[config.mk]
export PLATFORM = ihp-sg13g2
export DESIGN_NAME = spi_ram_burst
export DESIGN_NICKNAME = d
export VERILOG_FILES = /design/src/rtl/spi_ram_burst.sv
export SDC_FILE = /design/constraint.sdc
export NUM_CORES = 2
export LEC_CHECK = 0
export ABC_AREA = 1
export BUFFER_PORTS_ARGS = -buffer_cell sg13g2_buf_2
export CORE_MARGIN = 20
export CORE_UTILIZATION = 63
export DETAILED_ROUTE_END_ITERATION = 6
export PLACE_DENSITY = 0.9
export SLEW_MARGIN = 20
export SYNTH_ARGS = -nofsm -noshare
export SYNTH_HDL_FRONTEND = slang
export SYNTH_SLANG_ARGS = --single-unit
[constraint.sdc]
create_clock -name clk -period 1.95 [get_ports clk]
set_clock_uncertainty 0.15 [all_clocks]
set_input_delay 0.0975 -clock clk [delete_from_list [all_inputs] [get_ports clk]]
set_output_delay 0.0975 -clock clk [all_outputs]
set_load 0.02 [all_outputs]
[src/rtl/spi_ram_burst.sv]
`default_nettype none
// ============================================================================
//  Module      : spi_ram_burst
//  Description : Command-driven single-port RAM behind an SPI slave byte
//                interface. Each accepted word carries a 2-bit opcode plus
//                payload: load write address, write data, load read address,
//                read data. Optional post-access address auto-increment
//                gives burst transfers; accesses beyond MEM_DEPTH pulse err.
//  Revision    : 1.0 - initial release
// ============================================================================
module spi_ram_burst #(
  parameter int MEM_DEPTH = 256,
  parameter int ADDR_SIZE = 8,
  parameter int AUTO_INC  = 1
) (
  input  logic                 clk,
  input  logic                 rst,
  input  logic                 rx_valid,
  input  logic [ADDR_SIZE+1:0] din,
  output logic [ADDR_SIZE-1:0] tx_data,
  output logic                 tx_valid,
  output logic                 err
);

  localparam int                 c_IDX_W  = (MEM_DEPTH > 1) ? $clog2(MEM_DEPTH) : 1;
  localparam int                 c_LAST_I = MEM_DEPTH - 1;
  localparam logic [ADDR_SIZE:0] c_LAST   = c_LAST_I[ADDR_SIZE:0];
  localparam logic [ADDR_SIZE-1:0] c_ONE  = {{(ADDR_SIZE-1){1'b0}}, 1'b1};
  localparam logic               c_INC    = (AUTO_INC != 0);

  localparam logic [1:0] c_OP_WADDR = 2'b00;
  localparam logic [1:0] c_OP_WDATA = 2'b01;
  localparam logic [1:0] c_OP_RADDR = 2'b10;
  localparam logic [1:0] c_OP_RDATA = 2'b11;

  // Storage and pointers
  logic [ADDR_SIZE-1:0] r_mem [MEM_DEPTH];
  logic [ADDR_SIZE-1:0] r_wr_addr;
  logic [ADDR_SIZE-1:0] r_rd_addr;
  logic [ADDR_SIZE-1:0] r_tx_data;
  logic                 r_tx_valid;
  logic                 r_err;

  // Decode helpers
  logic [1:0]           w_op;
  logic [ADDR_SIZE-1:0] w_pl;
  logic                 w_wr_oor;
  logic                 w_rd_oor;
  logic [ADDR_SIZE-1:0] w_wr_next;
  logic [ADDR_SIZE-1:0] w_rd_next;
  logic [ADDR_SIZE-1:0] w_rd_word;

  // Next-state values
  logic                 w_mem_we;
  logic [ADDR_SIZE-1:0] w_wr_addr_d;
  logic [ADDR_SIZE-1:0] w_rd_addr_d;
  logic [ADDR_SIZE-1:0] w_tx_data_d;
  logic                 w_tx_valid_d;
  logic                 w_err_d;

  assign w_op = din[ADDR_SIZE+1:ADDR_SIZE];
  assign w_pl = din[ADDR_SIZE-1:0];

  // A memory that fills the whole address space can never be addressed out
  // of range, so the comparator is only built for a partial map.
  generate
    if (MEM_DEPTH >= (1 << ADDR_SIZE)) begin : g_full_map
      assign w_wr_oor = 1'b0;
      assign w_rd_oor = 1'b0;
    end else begin : g_partial_map
      assign w_wr_oor = ({1'b0, r_wr_addr} > c_LAST);
      assign w_rd_oor = ({1'b0, r_rd_addr} > c_LAST);
    end
  endgenerate

  // Pointers wrap to zero from the last valid word or from anywhere above it
  assign w_wr_next = ({1'b0, r_wr_addr} >= c_LAST) ? '0 : (r_wr_addr + c_ONE);
  assign w_rd_next = ({1'b0, r_rd_addr} >= c_LAST) ? '0 : (r_rd_addr + c_ONE);

  // Out-of-range reads return zero rather than touching the array
  assign w_rd_word = w_rd_oor ? '0 : r_mem[r_rd_addr[c_IDX_W-1:0]];

  // Command decode: one command per rx_valid cycle
  always_comb begin
    w_mem_we     = 1'b0;
    w_wr_addr_d  = r_wr_addr;
    w_rd_addr_d  = r_rd_addr;
    w_tx_data_d  = r_tx_data;
    w_tx_valid_d = 1'b0;
    w_err_d      = 1'b0;
    if (rx_valid) begin
      case (w_op)
        c_OP_WADDR: w_wr_addr_d = w_pl;
        c_OP_WDATA: begin
          w_mem_we = ~w_wr_oor;
          w_err_d  = w_wr_oor;
          if (c_INC) w_wr_addr_d = w_wr_next;
        end
        c_OP_RADDR: w_rd_addr_d = w_pl;
        c_OP_RDATA: begin
          w_tx_data_d  = w_rd_word;
          w_tx_valid_d = 1'b1;
          w_err_d      = w_rd_oor;
          if (c_INC) w_rd_addr_d = w_rd_next;
        end
        default: w_err_d = 1'b0;
      endcase
    end
  end

  // Control and output registers; reset discards the command in flight
  always_ff @(posedge clk) begin
    if (rst) begin
      r_wr_addr  <= '0;
      r_rd_addr  <= '0;
      r_tx_data  <= '0;
      r_tx_valid <= 1'b0;
      r_err      <= 1'b0;
    end else begin
      r_wr_addr  <= w_wr_addr_d;
      r_rd_addr  <= w_rd_addr_d;
      r_tx_data  <= w_tx_data_d;
      r_tx_valid <= w_tx_valid_d;
      r_err      <= w_err_d;
    end
  end

  // Memory array write port; contents are never cleared by reset
  always_ff @(posedge clk) begin
    if (!rst && w_mem_we) begin
      r_mem[r_wr_addr[c_IDX_W-1:0]] <= w_pl;
    end
  end

  assign tx_data  = r_tx_data;
  assign tx_valid = r_tx_valid;
  assign err      = r_err;

endmodule
`default_nettype wire

### Yosys cells after proc, flatten, opt, wreduce, memory -nomap -nowiden

Memory sizes are Yosys's and may differ from the RTL's. A register that Yosys moved wholly into a read port is not among the register bits.
Cells that the tools add are included.

* flip-flop bits (word level): 17
* memory bits (writable): 2048
* input port bits: 13
* output and inout bits: 10
* memories kept: 1

* $add $sub $neg: 2
* magnitude comparators: 2
* equal/unequal tests: 3
* muxes and demuxes: 9
* bitwise operators: 1
* reduce and logical (&&, ||, !) cells: 9

Memory list
* r_mem: depth 256, bits a word 8, rd ports 1, clocked after Yosys merged registers in 1, wr ports 1, RTL line 37 `logic [ADDR_SIZE-1:0] r_mem [MEM_DEPTH];`

Operators by type and width (count)
* case mux 8 bit (2 select lines): 2
* adder 8 x 1 -> 8 bit (second input constant): 2
* >= comparator 8 bit (second input constant): 2
* two-way mux 8 bit: 2
* AND reduction 2 bit: 3
* two-way mux 1 bit: 5
* == test 2 bit (second input constant): 2
* nonzero test 2 bit: 2
* == test 2 x 1 -> 1 bit (second input constant): 1
* logical NOT 2 bit: 1
* OR reduction 2 bit: 1
* logical AND 1 bit: 1
* logical NOT 1 bit: 1
* NOT 1 bit: 1

### Longest topological paths before layout

* depth after elaboration: 6
* depth in mapped cells: 18
* mapped depth without buffers: 15

### Worst setup path before layout

No wires, ideal clock.

* kind: reg2reg
* start point: reg r_rd_addr[1]
* end point: reg r_tx_data[7], in the netlist tx_data[7], read port of r_mem
* arrival time: 1.272 ns
* data required time: 1.682 ns
* path slack: 0.410 ns
* cell stages (with the launch flop): 18
* path buffers: 5
* clock period less this slack: 1.540 ns
* path through: dfrbpq_1 > buf_16 > nand2_2 > buf_8 > inv_8 > buf_16 > buf_16 > buf_16 > nand2_1 > nand3_1 > nand3_1 > nand3_1 > nand3_1 > nand3_1 > nand2_1 > nor2_2 > nor2_2 > nor2_2

RTL lines
* start, declared: RTL line 39 `logic [ADDR_SIZE-1:0] r_rd_addr;`
* start signal, assigned: RTL line 121 `r_rd_addr <= w_rd_addr_d;`
* end, declared: RTL line 40 `logic [ADDR_SIZE-1:0] r_tx_data;`

==> results.toml <==
[yosys]
synth_top_area_cell = "dfrbpq_1"
synth.area.top_cells = "dfrbpq_1, nand2_1, o21ai_1"
postSynthAreaPerCell_um2 = 16.58
ys_seq_area_share_pct = 51.87
ys_seq_elements = 2073
syn-instance-count = 11810
synth_top_area_share_pct = 51.87
syn_area_um2 = 195800
ys_warn_count = 1
synth_cell_types = 30

[grt]
grt_max_degree = 17
grt_overflow = 0
grt_pass1_wl_um = 816300
grt_pass1_vias = 99430
track_usage_pct = 19.67
antenna_found_initial = 3

[final_layout]
fillers = 10900
finalInstanceArea_um2 = 227700
finalNetCount = 15080
final_layout_size_suffix_gt1_share_pct = 9.806
final_cell_mix = "nand2_1, o21ai_1, tiehi"
syn_to_final_growth_pct = 16.29
layout_commonest_cell = "nand2_1"

[sta]
fin_crit_sh_pct = 130.9
layout_setup_ws_ns = -0.6029
timing_worst_slew_pin_value_ns = 0.6504
max_freq_ghz = 0.3917
fin_tns_setup_ns = -58.99
setup_violations = 813
fin_crit_ns = 2.553
hold_viol_final = 0
drv_fanout = 1
slew_headroom_pct = 74.06
finalMaxSlewViolations = 0
rsz0062_at_grt = "yes"

[detailed_routing]
num_vias = 110900
drc = 0
wire_per_inst_um = 39.69
postRouteAntennaNets = 0
dr.pass1.iters = 6
drt_iter0_drc = 15680
wirelength_um = 598800
via_per_inst = 7.353

[run_status]
violations = "fanout limit, setup timing"
run_status = "finished, violations left"

[power]
power_density_nw_per_um2 = 465.9
peakVddDrop_uv = 19780
total_leakage_power_nw = 7041

[floorplanning]
die_area_um2 = 356900
io_pins = 23
core-area_um2 = 307600
chipHeight_um = 597.5
start_util_pct = 63.66
n_tap_cell = 0
rows = 146
dieWidth_um = 597.5

[job]
cap_violations = 0

[cts]
htreeDepth = 6
cts_root_buffer = "buf_16"
clock-sinks = 2073
cts_tree = "built"
clock_path_buffers = 4
numCtsBuffers = 341
insertion_delay_ns = 0.48
clk_pin_slew_ns = 0.03

[worst_setup_path]
crit_required_ns = 2.14
worstSetupEndpointType = "register"
cp.arrival_ns = 2.74
crit_fanout = 7
cp-start-kind = "register"
crit_type = "reg2reg"

[min_path]
min_path_type = "reg2reg"

[placement]
pre_cts_ws_ns = -0.5289
portBuffers = 21
place_area_um2 = 209100
place.gp.congestion = 0.5387
post-dp-hpwl_um = 344700
-- routing by layer --
metal / part of all wire (%) / vias up / wire length, um / global-route usage, %
Metal4: 22 / 989 / 129500 / 6.816
Metal1: - / 44980 / - / -
Metal5: 1.5 / - / 8742 / 0.5956
Metal2: 40 / 50920 / 238500 / 46.65
Metal3: 37 / 14050 / 222000 / 27.03
-- cells in the mapped netlist (all sizes together) --
cell    count
buf      1252
nand2b    747
a21o        5
nor2      237
a22oi      26
inv       229
nor3       44
nand3    1261
tielo       1
xnor2       3
dfrbpq   2073
a21oi     546
o21ai    2143
a221oi      7
nand2    3077
nand3b      9
tiehi       1
nor2b     148
-- final timing paths --
path	start	end	slack [ns]	depth (start not counted)
setup / recovery	r_rd_addr[0]	tx_data[3]	-0.60	18
setup reg to reg	r_rd_addr[0]	tx_data[3]	-0.60	18
hold reg to reg	r_mem[199][7]	r_mem[199][7]	0.14	2
hold / removal	r_mem[199][7]	r_mem[199][7]	0.14	2
-- power breakdown --
| group | switching (mW) | internal, mW |
|---|---|---|
| logic | 4.65 | 2.19 |
| registers | 0.177 | 58.0 |
| clock network | 14.5 | 26.4 |
| total | 19.4 | 86.7 |
-- repair_timing --
item | in CTS | in global routing
endpoints found under the setup margin | 59 | 551
resized for setup | 131 | 135
hold buffers | 13 | 0
pin swaps | 85 | 62
setup buffers | 36 | 38
endpoints found under the hold margin | 103 | 0
-- cells by family after synthesis --
logic type      after synthesis  share of synthesized area [%]
simple gates               5523                          22.81
compound gates             2727                          12.71
flops                      2073                          51.87
buf+inv                    1481                          12.57
xor+xnor                      3                        0.02224
other cells                   2                       0.007414
-- state kept, by name (all words and copies together) (netlist names) --
name	flops
r_mem	2048
r_rd_addr	8
r_wr_addr	8
tx_data	8
tx_valid	1
-- area by class of cell --
class                      instances  area (um^2)  area share [%]
multi-input combinational       8253        69900           30.70
sequential                      2073       101600           44.61
tie                             2074        15050           6.612
clock buffer                     354        16060           7.053
inverter                         229         1332          0.5850
antenna                            3        16.33        0.007173
timing repair buffer            2099        23740           10.43
clock inverter                     1        5.443        0.002391
-- metrics by stage --
| stage | instances | util [%] | hold slack (ns) | power, mW |
|---|---|---|---|---|
| 2_1_floorplan | 13880 | - | 0.1040 | 62.14 |
| 3_3_place_gp | 14640 | 67.99 | 0.1242 | 64.17 |
| 3_5_place_dp | 14650 | 68.00 | 0.1281 | 64.30 |
| 4_1_cts | 15050 | 73.68 | 0.05047 | 104.1 |
| 5_1_grt | 15090 | 74.02 | 0.009968 | 107.0 |
| 6_report | 15090 | 74.03 | 0.1356 | 106.1 |
-- critical path, stage by stage, from the launching register on --
cell      delay [ns]
dfrbpq_2        0.24
buf_8           0.12
inv_16          0.04
buf_16          0.08
buf_1           0.09
buf_8           0.10
buf_2           0.14
buf_1           0.16
nand2b_1        0.13
nand3_1         0.09
nand3_1         0.11
nand3_1         0.09
nand3_1         0.17
nand3_1         0.13
nand3_1         0.18
buf_4           0.13
nand3_1         0.06
nor2b_2         0.14
nor2_2          0.04
Power figures use the tool's default switching activity.
